--- src/rtl/v3_rob_pkg.sv ---
// Shared tag type and tag-memory reset convention for the ROB tag free list.
package v3_rob_pkg;

    localparam int unsigned P_NUM_ENTRIES = 8;
    localparam int unsigned TAG_W         = $clog2(P_NUM_ENTRIES);

    typedef logic [TAG_W-1:0] tag_t;

    // Tag memory resets to identity contents: entry i holds tag i.
    localparam bit TAG_MEM_RESET_IDENTITY = 1'b1;

endpackage

--- src/rtl/v3_wrap_incr.sv ---
// Pointer increment that wraps at p_num_entries-1; works for non-power-of-2 depths.
module v3_wrap_incr #(
    parameter int unsigned p_num_entries = 8,
    parameter int unsigned p_width       = $clog2(p_num_entries)
) (
    input  logic [p_width-1:0] i_ptr,
    output logic [p_width-1:0] o_next_c
);

    always_comb begin
        o_next_c = i_ptr + p_width'(1);
        if (i_ptr == p_width'(p_num_entries - 1)) begin
            o_next_c = '0;
        end
    end

endmodule

--- src/rtl/rob_tag_freelist_ctrl.sv ---
// Circular free list of ROB tags held in an external 1R/1W tag memory:
// allocation reads at head, frees write at tail, plus double-free detection.
module rob_tag_freelist_ctrl
    import v3_rob_pkg::*;
#(
    parameter int unsigned p_num_entries = P_NUM_ENTRIES,
    parameter int unsigned p_tag_width   = $clog2(p_num_entries),
    parameter int unsigned p_cnt_width   = $clog2(p_num_entries + 1)
) (
    input  logic                   clk,
    input  logic                   reset,
    output logic                   alloc_val,
    input  logic                   alloc_rdy,
    output logic [p_tag_width-1:0] alloc_tag,
    input  logic                   free_val,
    output logic                   free_rdy,
    input  logic [p_tag_width-1:0] free_tag,
    output logic                   mem_write_en,
    output logic [p_tag_width-1:0] mem_write_addr,
    output logic [p_tag_width-1:0] mem_write_data,
    output logic                   mem_read_en,
    output logic [p_tag_width-1:0] mem_read_addr,
    input  logic [p_tag_width-1:0] mem_read_data,
    output logic [p_cnt_width-1:0] count,
    output logic                   err_double_free
);

    logic [p_tag_width-1:0]   r_head;
    logic [p_tag_width-1:0]   r_tail;
    logic [p_cnt_width-1:0]   r_count;
    logic [p_num_entries-1:0] r_in_use;
    logic                     r_err;

    logic [p_tag_width-1:0]   w_head_next;
    logic [p_tag_width-1:0]   w_tail_next;
    logic [p_cnt_width-1:0]   w_count_next;
    logic [p_num_entries-1:0] w_alloc_mask;
    logic [p_num_entries-1:0] w_free_mask;
    logic                     w_alloc_fire;
    logic                     w_free_fire;
    logic                     w_free_in_use;

    // Handshakes are forced idle while reset is asserted.
    assign alloc_val       = ~reset & (r_count != '0);
    assign free_rdy        = ~reset & (r_count != p_cnt_width'(p_num_entries));
    assign w_alloc_fire    = alloc_val & alloc_rdy;
    assign w_free_fire     = free_val & free_rdy;

    assign mem_read_en     = alloc_val;
    assign mem_read_addr   = r_head;
    assign alloc_tag       = mem_read_data;

    assign mem_write_en    = w_free_fire;
    assign mem_write_addr  = r_tail;
    assign mem_write_data  = free_tag;

    assign count           = r_count;
    assign err_double_free = ~reset & r_err;

    v3_wrap_incr #(
        .p_num_entries (p_num_entries),
        .p_width       (p_tag_width)
    ) u_head_incr (
        .i_ptr    (r_head),
        .o_next_c (w_head_next)
    );

    v3_wrap_incr #(
        .p_num_entries (p_num_entries),
        .p_width       (p_tag_width)
    ) u_tail_incr (
        .i_ptr    (r_tail),
        .o_next_c (w_tail_next)
    );

    // One-hot set/clear masks into the in-use vector.
    always_comb begin
        w_alloc_mask = '0;
        w_free_mask  = '0;
        for (int unsigned i = 0; i < p_num_entries; i++) begin
            w_alloc_mask[i] = w_alloc_fire && (alloc_tag == p_tag_width'(i));
            w_free_mask[i]  = w_free_fire && (free_tag == p_tag_width'(i));
        end
        w_free_in_use = |(r_in_use & w_free_mask);
    end

    always_comb begin
        w_count_next = r_count;
        case ({w_alloc_fire, w_free_fire})
            2'b10:   w_count_next = r_count - p_cnt_width'(1);
            2'b01:   w_count_next = r_count + p_cnt_width'(1);
            default: w_count_next = r_count;
        endcase
    end

    always_ff @(posedge clk) begin
        if (reset) begin
            r_head   <= '0;
            r_tail   <= '0;
            r_count  <= p_cnt_width'(p_num_entries);
            r_in_use <= '0;
            r_err    <= 1'b0;
        end else begin
            if (w_alloc_fire) begin
                r_head <= w_head_next;
            end
            if (w_free_fire) begin
                r_tail <= w_tail_next;
            end
            r_count  <= w_count_next;
            r_in_use <= (r_in_use | w_alloc_mask) & ~w_free_mask;
            r_err    <= r_err | (w_free_fire & ~w_free_in_use);
        end
    end

endmodule

--- config.mk ---
export PLATFORM = ihp-sg13g2
export DESIGN_NAME = rob_tag_freelist_ctrl
export DESIGN_NICKNAME = d
export VERILOG_FILES = /design/src/rtl/v3_rob_pkg.sv /design/src/rtl/v3_wrap_incr.sv /design/src/rtl/rob_tag_freelist_ctrl.sv
export SDC_FILE = /design/constraint.sdc
export NUM_CORES = 1
export LEC_CHECK = 0
export BUFFER_PORTS_ARGS = -buffer_cell sg13g2_buf_2
export CAP_MARGIN = 20
export CORE_AREA = 18 18 81 84
export CTS_CLUSTER_SIZE = 5
export DETAILED_ROUTE_END_ITERATION = 10
export DIE_AREA = 0 0 99 102
export GPL_TIMING_DRIVEN = 1
export PLACE_DENSITY_LB_ADDON = 0.25
export SLEW_MARGIN = 20
export SYNTH_ARGS = -nofsm -noshare
export SYNTH_HDL_FRONTEND = slang
export SYNTH_SLANG_ARGS = --single-unit
export TNS_END_PERCENT = 1
--- constraint.sdc ---
create_clock -name clk -period 1.3 [get_ports clk]
set_input_delay 0 -clock clk [delete_from_list [all_inputs] [get_ports clk]]
set_output_delay 0 -clock clk [all_outputs]
set_load 0.01 [all_outputs]
--- ihp-sg13g2_excerpts/config.mk ---
# Some lines of ihp-sg13g2/config.mk
# The design's config.mk overrides what is set with ?=.
export DONT_USE_CELLS += \
sg13g2_lgcp_1 \
sg13g2_sighold \
sg13g2_slgcp_1 \
sg13g2_dfrbp_2
export MIN_ROUTING_LAYER    ?= Metal2
export MAX_ROUTING_LAYER    ?= Metal5
--- ihp-sg13g2_excerpts/tech.lef ---
# Some lines of ihp-sg13g2/lef/sg13g2_tech.lef
LAYER Metal1
  TYPE ROUTING ;
  DIRECTION HORIZONTAL ;
  PITCH 0.42 ;
  WIDTH 0.16 ;
END Metal1
LAYER Metal2
  TYPE ROUTING ;
  DIRECTION VERTICAL ;
  PITCH 0.48 ;
  WIDTH 0.20 ;
END Metal2
LAYER Metal3
  TYPE ROUTING ;
  DIRECTION HORIZONTAL ;
  PITCH 0.42 ;
  WIDTH 0.20 ;
END Metal3
LAYER Metal4
  TYPE ROUTING ;
  DIRECTION VERTICAL ;
  PITCH 0.48 ;
  WIDTH 0.20 ;
END Metal4
LAYER Metal5
  TYPE ROUTING ;
  DIRECTION HORIZONTAL ;
  PITCH 0.42 ;
  WIDTH 0.20 ;
END Metal5
# Some lines of ihp-sg13g2/lef/sg13g2_stdcell.lef
SITE CoreSite
  CLASS CORE ;
  SIZE 0.48 BY 3.78 ;
END CoreSite
--- ihp-sg13g2_excerpts/setRC.tcl ---
# Some lines of ihp-sg13g2/setRC.tcl
# kohm/um and pF/um, for estimates until the routed wires are extracted.
set_layer_rc -layer Metal2 -resistance 2.53519E-03 -capacitance 1.69121E-04
set_layer_rc -layer Metal3 -resistance 1.54329E-03 -capacitance 1.82832E-04
set_layer_rc -layer Metal4 -resistance 6.31424E-04 -capacitance 1.66454E-04
set_layer_rc -layer Metal5 -resistance 6.84051E-04 -capacitance 8.57431E-05
set_wire_rc -signal -resistance 2.07259E-03 -capacitance 1.73072E-04
set_wire_rc -clock -resistance 2.48603E-03 -capacitance 1.44812E-04
--- ihp-sg13g2_excerpts/cells.lib ---
/* Excerpt of the cell library that the flow read, with its values unchanged. Cells: for some kinds
   of gate, the type with the most instances after synthesis (run 1). It also covers part of the
   worst setup path after synthesis (run 1). Delay tables are given for some arcs of that path.
   Other cells, attributes and tables are omitted. */
/* ihp-sg13g2/lib/sg13g2_stdcell_typ_1p20V_25C.lib */
library (sg13g2_stdcell_typ_1p20V_25C) {
  delay_model : table_lookup;
  capacitive_load_unit (1,pf);
  leakage_power_unit : "1pW";
  time_unit : "1ns";
  voltage_unit : "1V";
  nom_temperature : 25;
  nom_voltage : 1.2;
  operating_conditions (sg13g2_stdcell_typ_1p20V_25C) {
    process : 1;
    temperature : 25;
    voltage : 1.2;
  }
  lu_table_template (TIMING_DELAY_7x7ds1) {
    variable_1 : input_net_transition;
    variable_2 : total_output_net_capacitance;
  }
  cell (sg13g2_a221oi_1) {
    area : 14.5152;
    cell_leakage_power : 157.856;
    pin (Y) {
      direction : "output";
      function : "!((A1*A2)+(B1*B2)+C1)";
      max_capacitance : 0.3;
    }
    pin (A1) {
      direction : "input";
      capacitance : 0.00296655;
    }
    pin (A2) {
      direction : "input";
      capacitance : 0.00300247;
    }
    pin (B1) {
      direction : "input";
      capacitance : 0.00292453;
    }
    pin (B2) {
      direction : "input";
      capacitance : 0.00302059;
    }
    pin (C1) {
      direction : "input";
      capacitance : 0.0028559;
    }
  }
  cell (sg13g2_and2_1) {
    area : 9.072;
    pin (X) {
      direction : "output";
      function : "(A*B)";
      max_capacitance : 0.3;
      timing () {
        related_pin : "B";
        timing_sense : positive_unate;
        timing_type : combinational;
        cell_fall (TIMING_DELAY_7x7ds1) {
          index_1 ("0.0186, 0.0966, 0.174, 0.3294, 0.6408, 1.263, 2.5074");
          index_2 ("0.001, 0.0234, 0.039, 0.0648, 0.108, 0.18, 0.3");
          values ( \
            "0.0614448, 0.117965, 0.153018, 0.210706, 0.306659, 0.466508, 0.732921", \
            "0.0973659, 0.155017, 0.190214, 0.247848, 0.344, 0.503835, 0.770086", \
            "0.120862, 0.179861, 0.215178, 0.272913, 0.36892, 0.528953, 0.795142", \
            "0.154212, 0.216689, 0.252002, 0.309939, 0.406068, 0.566132, 0.832455", \
            "0.199945, 0.269128, 0.304506, 0.362277, 0.458214, 0.618285, 0.88465", \
            "0.256306, 0.336777, 0.373573, 0.431159, 0.526749, 0.68673, 0.952606", \
            "0.325908, 0.424188, 0.463893, 0.524454, 0.62005, 0.77953, 1.04597" \
          );
        }
      }
    }
    pin (A) {
      direction : "input";
      capacitance : 0.00254256;
    }
    pin (B) {
      direction : "input";
      capacitance : 0.00253612;
    }
  }
  cell (sg13g2_buf_1) {
    area : 7.2576;
    cell_leakage_power : 110.317;
    pin (X) {
      direction : "output";
      function : "A";
      max_capacitance : 0.3;
    }
    pin (A) {
      direction : "input";
      capacitance : 0.00226339;
    }
  }
  cell (sg13g2_buf_8) {
    area : 23.5872;
    pin (X) {
      direction : "output";
      function : "A";
      max_capacitance : 2.4;
      timing () {
        related_pin : "A";
        timing_sense : positive_unate;
        timing_type : combinational;
        cell_fall (TIMING_DELAY_7x7ds1) {
          index_1 ("0.0186, 0.0966, 0.174, 0.3294, 0.6408, 1.263, 2.5074");
          index_2 ("0.001, 0.1872, 0.312, 0.5184, 0.864, 1.44, 2.4");
          values ( \
            "0.0630408, 0.128584, 0.164302, 0.222447, 0.319423, 0.480942, 0.749679", \
            "0.100198, 0.166951, 0.202729, 0.260967, 0.357986, 0.519298, 0.787991", \
            "0.124937, 0.193854, 0.229647, 0.287936, 0.384826, 0.546217, 0.814808", \
            "0.160674, 0.234479, 0.270332, 0.328381, 0.425315, 0.58644, 0.855168", \
            "0.209615, 0.292884, 0.329405, 0.386781, 0.483137, 0.643491, 0.912004", \
            "0.270826, 0.368124, 0.405768, 0.465241, 0.5607, 0.720198, 0.98756", \
            "0.347584, 0.465706, 0.509064, 0.569767, 0.666411, 0.82741, 1.09411" \
          );
        }
      }
    }
    pin (A) {
      direction : "input";
      capacitance : 0.00856578;
    }
  }
  cell (sg13g2_dfrbpq_1) {
    area : 48.9888;
    cell_leakage_power : 510.516;
    pin (Q) {
      direction : "output";
      function : "IQ";
      max_capacitance : 0.3;
    }
    pin (CLK) {
      direction : "input";
      capacitance : 0.00276968;
    }
    pin (D) {
      direction : "input";
      capacitance : 0.00141962;
    }
    pin (RESET_B) {
      direction : "input";
      capacitance : 0.00508666;
    }
    ff (IQ,IQN) {
      clear : "RESET_B'";
      clocked_on : "CLK";
      next_state : "D";
    }
  }
  cell (sg13g2_inv_1) {
    area : 5.4432;
    cell_leakage_power : 63.0032;
    pin (Y) {
      direction : "output";
      function : "!(A)";
      max_capacitance : 0.3;
    }
    pin (A) {
      direction : "input";
      capacitance : 0.00286745;
    }
  }
  cell (sg13g2_nor2_1) {
    area : 7.2576;
    cell_leakage_power : 82.9235;
    pin (Y) {
      direction : "output";
      function : "!(A+B)";
      max_capacitance : 0.3;
    }
    pin (A) {
      direction : "input";
      capacitance : 0.00304068;
    }
    pin (B) {
      direction : "input";
      capacitance : 0.00291906;
    }
  }
}
## After elaboration in Yosys (flattened, before gate mapping)

Index checks and enable logic that the tools add are counted.

| cells by class | value |
|---|---|
| add/sub/neg operators | 4 |
| equality and inequality tests | 19 |
| mux-type cells | 3 |
| bitwise operators | 13 |
| reduce and logical (&&, ||, !) cells | 21 |

Operator list:

| cell | number |
|---|---|
| 3-bit equality test (second input constant) | 10 |
| 8-bit AND | 2 |
| 1-bit logical AND | 16 |
| 3-bit by 2-bit equality test with 1-bit output (second input constant) | 4 |
| 8-bit NOT | 1 |
| 8-bit OR | 1 |
| 4-bit one-hot mux with 2 select lines | 1 |
| 8-bit OR reduction | 1 |
| 3-bit by 1-bit adder with 3-bit output (second input constant) | 2 |
| 1-bit AND | 6 |
| 3-bit by 1-bit equality test with 1-bit output (second input constant) | 2 |
| 3-bit logical NOT | 2 |
| 3-bit 2-to-1 mux | 2 |
| 4-bit by 1-bit adder with 4-bit output (second input constant) | 1 |
| 4-bit inequality test (second input constant) | 1 |
| 4-bit nonzero test | 1 |
| 4-bit by 1-bit subtractor with 4-bit output (second input constant) | 1 |
| 2-bit by 1-bit equality test with 1-bit output (second input constant) | 1 |
| 2-bit equality test (second input constant) | 1 |
| 1-bit NOT | 2 |
| 2-bit nonzero test | 1 |
| 1-bit OR | 1 |

| word-level totals | value |
|---|---|
| flip-flop bits (word level) | 19 |
| input bits | 10 |
| output and inout port bits | 21 |

## Longest topological paths before layout

Gate-level depths: netlist (run 1).

| logic depth | value |
|---|---|
| depth in word-level cells | 9 |
| mapped depth | 6 |
| mapped depth without buffers | 5 |

## Modules after synthesis

From an unflattened synthesis (run 1), not the netlist that was laid out.

| second synthesis, totals | value |
|---|---|
| cells, all modules | 135 |
| area total of the unflattened synthesis | 2131.9 um^2 |

Modules (own cells, without submodules):

| module | times used | cells an instance | area an instance (um^2) |
|---|---|---|---|
| rob_tag_freelist_ctrl | 1 | 127 | 2041.2 |
| v3_wrap_incr | 2 | 4 | 45.4 |

## Worst setup path after synthesis (run 1)

No wires, ideal clock.

| timing path | value |
|---|---|
| path kind | reg2reg |
| from | reg r_count[2] (netlist: count[2]) |
| to | reg r_in_use[4] |
| library setup time | 138 ps |
| arrival time | 818 ps |
| required time | 1162 ps |
| slack | 344 ps |
| stages on the path, launching flop included | 7 |
| buffers on the path | 1 |
| path through | dfrbpq_1 -> buf_8 -> nor3_2 -> a21o_1 -> inv_2 -> and2_1 -> a221oi_1 |

| on the way | value |
|---|---|
| longest elaborated chain between the ends | 6 |
| elaborated cells on any way between the ends | 11 |

RTL lines:

| element | RTL line | source |
|---|---|---|
| from (decl) | rob_tag_freelist_ctrl.sv:30 | `logic [p_cnt_width-1:0] r_count;` |
| from (signal assigned) | rob_tag_freelist_ctrl.sv:100 | `r_count <= p_cnt_width'(p_num_entries);` |
| from (signal assigned) | rob_tag_freelist_ctrl.sv:110 | `r_count <= w_count_next;` |
| 4-bit inequality test | rob_tag_freelist_ctrl.sv:45 | `assign free_rdy = ~reset & (r_count != p_cnt_width'(p_num_entries));` |
| 1-bit AND | rob_tag_freelist_ctrl.sv:45 |  |
| 1-bit AND | rob_tag_freelist_ctrl.sv:47 | `assign w_free_fire = free_val & free_rdy;` |
| named net mem_write_en | rob_tag_freelist_ctrl.sv:18 | `output logic mem_write_en,` |
| 1-bit logical AND | rob_tag_freelist_ctrl.sv:82 | `w_free_mask[i] = w_free_fire && (free_tag == p_tag_width'(i));` |
| 8-bit NOT | rob_tag_freelist_ctrl.sv:111 | `r_in_use <= (r_in_use \| w_alloc_mask) & ~w_free_mask;` |
| 8-bit AND | rob_tag_freelist_ctrl.sv:111 |  |
| to (signal assigned) | rob_tag_freelist_ctrl.sv:111 |  |
| to (decl) | rob_tag_freelist_ctrl.sv:31 | `logic [p_num_entries-1:0] r_in_use;` |

The timed path passes the listed nets, and every way through them passes these cells.
A chain may end at the register's enable or synchronous reset.

## Worst setup path in the final report (run 1)

| timing path | value |
|---|---|
| from | reg r_count[0] (netlist: count[0]) |
| to | reg r_count[0] (netlist: count[0]) |

| on the way | value |
|---|---|
| longest elaborated chain between the ends | 5 |
| elaborated cells on any way between the ends | 12 |

RTL lines:

| element | RTL line | source |
|---|---|---|
| 4-bit inequality test or 4-bit nonzero test (tied branches) | rob_tag_freelist_ctrl.sv:45, rob_tag_freelist_ctrl.sv:44 |  |
| 1-bit AND (on tied branches) | rob_tag_freelist_ctrl.sv:45, rob_tag_freelist_ctrl.sv:44 |  |
| 1-bit AND (on tied branches) | rob_tag_freelist_ctrl.sv:47, rob_tag_freelist_ctrl.sv:46 |  |
| 2-bit by 1-bit equality test with 1-bit output or 2-bit equality test (tied branches) | rob_tag_freelist_ctrl.sv:89 | `case ({w_alloc_fire, w_free_fire})` |
| 4-bit one-hot mux with 2 select lines or 2-bit nonzero test (tied branches) | -- |  |

Parallel ways exist; a longest one is shown, timed or not.

## Use of the excerpt's cells after synthesis (run 1)

Cells by type:

| cell type | number | total area (um^2) |
|---|---|---|
| dfrbpq_1 | 19 | 930.8 |
| nor2_1 | 14 | 101.6 |
| inv_1 | 13 | 70.8 |
| a221oi_1 | 10 | 145.2 |
| buf_1 | 10 | 72.6 |
| and2_1 | 4 | 36.3 |
| buf_8 | 1 | 23.6 |
| other types (23) | 61 | 693.1 |
| all cells | 132 | 2073.8 |

## Worst setup path after synthesis (run 1), arc by arc

No wires, ideal clock.

| start of the path | value |
|---|---|
| path kind | reg2reg |
| clock arrival at the launching flip-flop | 0.0000 ns |

Arcs:

| cell type | arc | transitions | input transition (ns) | output load (pF) | cell delay (ns) | arrival at the output (ns) |
|---|---|---|---|---|---|---|
| dfrbpq_1 | CLK->Q | rise->fall | 0.0000 | 0.0184 | 0.1879 | 0.1879 |
| buf_8 | A->X | fall->fall | 0.0644 | 0.0311 | 0.0956 | 0.2835 |
| nor3_2 | C->Y | fall->rise | 0.0286 | 0.0060 | 0.0718 | 0.3553 |
| a21o_1 | A2->X | rise->rise | 0.0838 | 0.0152 | 0.1575 | 0.5128 |
| inv_2 | A->Y | rise->fall | 0.0768 | 0.0289 | 0.0760 | 0.5888 |
| and2_1 | B->X | fall->fall | 0.0587 | 0.0119 | 0.1076 | 0.6964 |
| a221oi_1 | B2->Y | fall->rise | 0.0476 | 0.0014 | 0.1218 | 0.8182 |

| at the end point | value |
|---|---|
| arrival time | 0.8182 ns |
| required time | 1.1618 ns |
| slack | 0.3436 ns |

==> flow_metrics.py, run 1 <==
metrics = {
    "run_status": {
        "outcome": "complete, no violations",
    },
    "drt": {
        "wl_metal4_um": 156,
        "num_vias": 1028,
        "ant_nets": 0,
        "drt_iter0_markers": 98,
        "wirelength_um": 3830,
        "drt-metal2-wl_um": 2200,
        "drt_pass1_iterations": 4,
        "route.detailed.drc": 0,
        "routedWlPerCell_um": 21.1,
        "wl_metal3_um": 1470,
        "viasPerCell": 5.68,
    },
    "clock_tree": {
        "post-cts-setup-buffers": 0,
        "cts.reportedPaths.clkPinSlew_ps": 50,
        "cts_tree": "done",
        "clock-sinks": 19,
        "insertion_delay_ps": 190,
        "clockBufferDepth": 2,
        "numCtsBuffers": 5,
        "postCtsResizedCells": 0,
        "cts_hold_buf": 0,
        "htreeDepth": 2,
        "root_buffer": "buf_2",
    },
    "timing": {
        "fin_ws_ps": 229,
        "finalHoldViolations": 0,
        "clock_skew_ps": 4.38,
        "period_share_pct": 82.4,
        "setup_tns_ps": 0,
        "drv_fanout": 0,
        "finalCriticalPeriod_ps": 1070,
        "tightest_slew_ps": 244,
        "rsz0062_at_grt": "no",
        "slew_violations": 0,
        "slew_headroom_pct": 90.3,
        "fmax_mhz": 934,
        "setup_viol": 0,
        "holdWs_ps": 34.8,
    },
    "worst_setup_path": {
        "endpoint_kind": "flip-flop",
        "critPathRequiredTime_ps": 1380,
        "criticalPathCategory": "reg2reg",
        "cp.arrival_ps": 1150,
        "critPathMaxFanout": 7,
        "r2r_slack_ps": 230,
        "start_kind": "flip-flop",
    },
    "job": {
        "cap_violations": 0,
    },
    "cells_and_area": {
        "diodes": 0,
        "fill_cells": 226,
        "final_cell_mix": "buf_2 (35), dfrbpq_1 (19), tiehi (19)",
        "syn_to_final_growth_pct": 19.3,
        "final_common_cell": "buf_2",
        "nNetsFinal": 192,
        "drive_gt1_share_pct": 22.7,
    },
    "global_route": {
        "grt_max_degree": 9,
        "grt_pass1_vias": 1026,
        "grtUsageTotal_pct": 5.73,
        "overflow": 0,
        "grt_pass1_wl_um": 6290,
        "antenna_found_initial": 0,
    },
    "worst_hold_path": {
        "min_path_type": "in2reg",
    },
    "logic_synthesis": {
        "ys_warn_count": 1,
        "yosysTopAreaCell": "dfrbpq_1",
        "synth_area_mm2": 0.00207,
        "ys_types": 30,
        "synth_area_leaders": "dfrbpq_1 (45%), a221oi_1 (7.0%), nor2_1 (4.9%)",
        "synthesis.instances": 132,
        "yosysTopAreaCellShare_pct": 44.9,
        "ys_seq_elements": 19,
        "ys_seq_area_share_pct": 44.9,
        "syn_avg_cell_area_um2": 15.7,
        "ys.flop_type": "dfrbpq_1",
    },
    "placement": {
        "portBuffers": 30,
        "gp_congestion": 0.488,
        "dp_hpwl_um": 3140,
        "pre_cts_slack_ps": 229,
    },
    "floorplanning": {
        "num_rows": 17,
        "start_util_pct": 51.7,
        "io-pin-count": 31,
        "fp.dieH_um": 102,
        "die_w_um": 99,
        "fp.coreArea_mm2": 0.00401,
        "die-area_mm2": 0.0101,
        "n_tap_cell": 0,
    },
    "pwr": {
        "powerDensity_mw_per_mm2": 530,
        "p_leak_nw": 103,
        "ir_worst_vdd_v": 0.00484,
    },
}
## where the power goes
group          internal (W)  switching (W)  total, W
sequential         0.000840      0.0000315  0.000871
combinational      0.000113       0.000126  0.000238
clock             0.0000787       0.000124  0.000202
total               0.00103       0.000281   0.00131
## cell families after synthesis
logic type             synth area share, %
AO/OA/AOI/OAI                         13.3
XOR/XNOR                              2.80
buffers and inverters                 8.40
flip-flops                            44.9
multiplexers                          5.34
other                                0.350
AND/OR/NAND/NOR                       24.9
## Yosys cell counts (all sizes together), types with 2 or more instances
library cell	instances
o21ai	4
a21oi	5
buf	11
inv	14
xnor2	4
nor2b	9
nand2	4
nor3	5
nor4	3
a221oi	10
mux2	4
a21o	3
dfrbpq	19
nand3	6
nor2	15
and3	2
nand4	2
and2	4
nand2b	3
## layout make-up
class / instances / area [um2] / share of cell area, %
multi-input combinational: 87 / 962 / 38.9
inverter: 14 / 78.0 / 3.15
timing repair buffer: 36 / 316 / 12.8
sequential: 19 / 931 / 37.6
tie: 19 / 138 / 5.57
clock inverter: 1 / 5.44 / 0.220
clock buffer: 5 / 45.4 / 1.83
## per-stage QoR
stage | cells | utilization (%) | area [um2] | power (W)
detailed placement | 175 | 60.5 | 2420 | 0.00112
CTS | 181 | 61.7 | 2470 | 0.00132
global placement | 175 | 60.5 | 2420 | 0.00112
finish | 181 | 61.7 | 2470 | 0.00131
floorplan | 150 | - | 2200 | 0.00104
global route | 181 | 61.7 | 2470 | 0.00138
## state kept, by name, indices dropped and copies added, names as in the netlist
name            count
mem_write_addr      3
r_err               1
count               4
mem_read_addr       3
r_in_use            8
## worst paths after layout
path | endpoint | start | depth (start not counted)
worst max-delay path | count[0]$_SDFFE_PP0P_ | count[0]$_SDFFE_PP0P_ | 4
worst max register to register | count[0]$_SDFFE_PP0P_ | count[0]$_SDFFE_PP0P_ | 4
worst min register to register | r_in_use[0]$_SDFF_PP0_ | r_in_use[0]$_SDFF_PP0_ | 2
worst min-delay path | r_in_use[6]$_SDFF_PP0_ | mem_read_data[2] | 3
## critical path: stages (launching register included)
cell and delay [ps]:
dfrbpq_1 260, nor4_2 270, nor2_2 140, mux2_1 150, mux2_1 130
## per-layer routing
metal	share of wire, %	global-route usage [%]	vias up
Metal1	-	-	548
Metal2	58	15.1	452
Metal3	38	8.14	28
Metal4	4.1	0.423	0
Metal5	0	0	-
Note: power is estimated with default switching activity, not from simulation.
==> run 2, diff against run 1 <==
- CORE_AREA: 18 18 81 84 -> not set
- CORE_UTILIZATION: not set -> 48
- DIE_AREA: 0 0 99 102 -> not set
- clock period: 1.3 -> 0.89 ns (I/O delays scaled with it)
==> flow_metrics.py, run 2 (synthesis results as in run 1) <==
metrics = {
    "run_status": {
        "outcome": "finished with violations",
        "violations": "negative setup slack",
    },
    "global_route": {
        "overflow": 0,
        "grt_pass1_vias": 1129,
        "grtUsageTotal_pct": 6.47,
        "grt_pass1_wl_um": 6840,
        "grt_max_degree": 9,
        "antenna_found_initial": 0,
    },
    "pwr": {
        "p_leak_nw": 106,
        "sw_frac_of_total_pct": 22.0,
        "p_int_w": 0.00158,
        "ir_worst_vdd_v": 0.00652,
        "comb_power_share_pct": 22.8,
        "seq_power_share_pct": 62.5,
        "clkPwrFrac_pct": 14.7,
        "power_w": 0.00202,
        "powerDensity_mw_per_mm2": 752,
        "p_sw_w": 0.000444,
    },
    "timing": {
        "fin_ws_ps": -35.7,
        "slew_violations": 0,
        "period_share_pct": 104,
        "setup_viol": 10,
        "finalHoldViolations": 0,
        "fmax_mhz": 1080,
        "finalCriticalPeriod_ps": 926,
        "drv_fanout": 0,
        "clock_skew_ps": 7.40,
        "rsz0062_at_grt": "yes",
        "slew_headroom_pct": 91.6,
        "tightest_slew_ps": 210,
    },
    "floorplanning": {
        "die_w_um": 101,
        "fp.dieH_um": 101,
        "fp.coreArea_mm2": 0.00419,
        "die-area_mm2": 0.0101,
        "io-pin-count": 31,
        "num_rows": 17,
        "start_util_pct": 49.4,
        "n_tap_cell": 0,
    },
    "worst_setup_path": {
        "critPathRequiredTime_ps": 960,
        "cpMostUsedCell": "and3_1",
        "criticalPathCategory": "reg2reg",
        "cpPeakStageDelay_ps": 210,
        "cp_slowest_cell": "dfrbpq_2",
        "cp.arrival_ps": 1000,
        "start_kind": "flip-flop",
        "critPathMaxFanout": 7,
        "endpoint_kind": "flip-flop",
        "cp_cell_sequence": "buf_2, buf_8, nor2b_2, and3_1, o21ai_1, and3_1",
    },
    "cells_and_area": {
        "syn_to_final_growth_pct": 29.7,
        "final_cell_mix": "buf_2 (43), tiehi (19), dfrbpq_1 (15), buf_1 (15), inv_1 (14)",
        "drive_gt1_share_pct": 30.5,
        "nNetsFinal": 211,
        "final_common_cell": "buf_2",
        "design_area_mm2": 0.00269,
        "largest_reg_flops": 8,
        "fill_cells": 229,
        "diodes": 0,
        "top_register": "r_in_use",
    },
    "job": {
        "cap_violations": 0,
    },
    "drt": {
        "viasPerCell": 5.56,
        "drt_iter0_markers": 65,
        "top_layer": "Metal4",
        "route.detailed.drc": 0,
        "wl_metal3_um": 1620,
        "wirelength_um": 4150,
        "num_vias": 1111,
        "ant_nets": 0,
        "routedWlPerCell_um": 20.7,
        "drt_pass1_iterations": 4,
        "drt-metal2-wl_um": 2430,
        "wl_metal4_um": 100,
    },
    "placement": {
        "gp_congestion": 0.473,
        "pre_cts_slack_ps": -88.2,
        "dpl_cell_area_mm2": 0.00254,
        "dp_hpwl_um": 3330,
        "portBuffers": 30,
    },
    "clock_tree": {
        "htreeDepth": 2,
        "cts.reportedPaths.clkPinSlew_ps": 60,
        "numCtsBuffers": 5,
        "clock-sinks": 19,
        "clockBufferDepth": 2,
        "root_buffer": "buf_2",
        "cts_tree": "done",
        "insertion_delay_ps": 190,
    },
    "worst_hold_path": {
        "min_path_type": "in2reg",
    },
}
==> run 2: cell count changes in the layout (fill, tap and decap cells not counted), sizes merged <==
cell / previous run / this run
dlygate4sd3: 0 / 1
buf: 41 / 59
==> run 2: what timing repair did <==
action / CTS / global route
hold buffers: 1 / 0
hold endpoints to repair: 1 / 0
setup endpoints to repair: 18 / 23
resized for setup: 12 / 5
pin swaps: 12 / 4
setup buffers: 2 / 1
==> run 2: layer usage <==
metal / up-vias / GRT usage (%)
Metal1: 586 / -
Metal2: 499 / 18.3
Metal3: 26 / 8.67
Metal4: 0 / 0.149
Metal5: - / 0
==> run 2: path summary, 6_finish.rpt <==
path	from	end	slack (ps)	cells after the start
setup / recovery	count[1]$_SDFFE_PP0P_	count[2]$_SDFFE_PP0P_	-40	6
hold / removal	reset	count[3]$_SDFFE_PP1P_	20	3
setup reg to reg	count[1]$_SDFFE_PP0P_	count[2]$_SDFFE_PP0P_	-40	6
hold reg to reg	r_in_use[7]$_SDFF_PP0_	r_in_use[7]$_SDFF_PP0_	320	2
==> run 2: layout make-up <==
class / count / area, um2 / area share, %
Inverter: 14 / 81.6 / 3.03
Clock buffer: 5 / 45.4 / 1.69
Multi-Input combinational cell: 87 / 989 / 36.7
Sequential cell: 19 / 938 / 34.9
Tie cell: 19 / 138 / 5.12
Timing Repair Buffer: 55 / 494 / 18.3
Clock inverter: 1 / 5.44 / 0.202
==> run 2: worst max-delay path, delay by kind of cell, from the launching register on <==
| kind | cells | cell delay [ps] |
|---|---|---|
| AND/OR/NAND/NOR | 3 | 320 |
| buffers and inverters | 2 | 160 |
| AO/OA/AOI/OAI | 1 | 120 |
| flip-flops | 1 | 210 |
==> run 2: power by group through the flow <==
stage                     registers, W  logic [W]  clock network [W]
after global routing           0.00127   0.000511           0.000350
after detailed placement       0.00128   0.000412                  0
after global placement         0.00127   0.000402                  0
final                          0.00126   0.000462           0.000297
after CTS                      0.00127   0.000446           0.000312
after floorplan                0.00129   0.000226                  0
==> run 2: per-stage QoR <==
stage	setup TNS, ps	util, %	hold slack [ps]	std cells
2_1_floorplan	-356	-	40.5	150
3_3_place_gp	-242	60.6	170	190
3_5_place_dp	-444	60.6	165	190
4_1_cts	-140	63.5	4.12	199
5_1_grt	-1360	64.1	9.58	200
6_report	-153	64.1	23.6	200
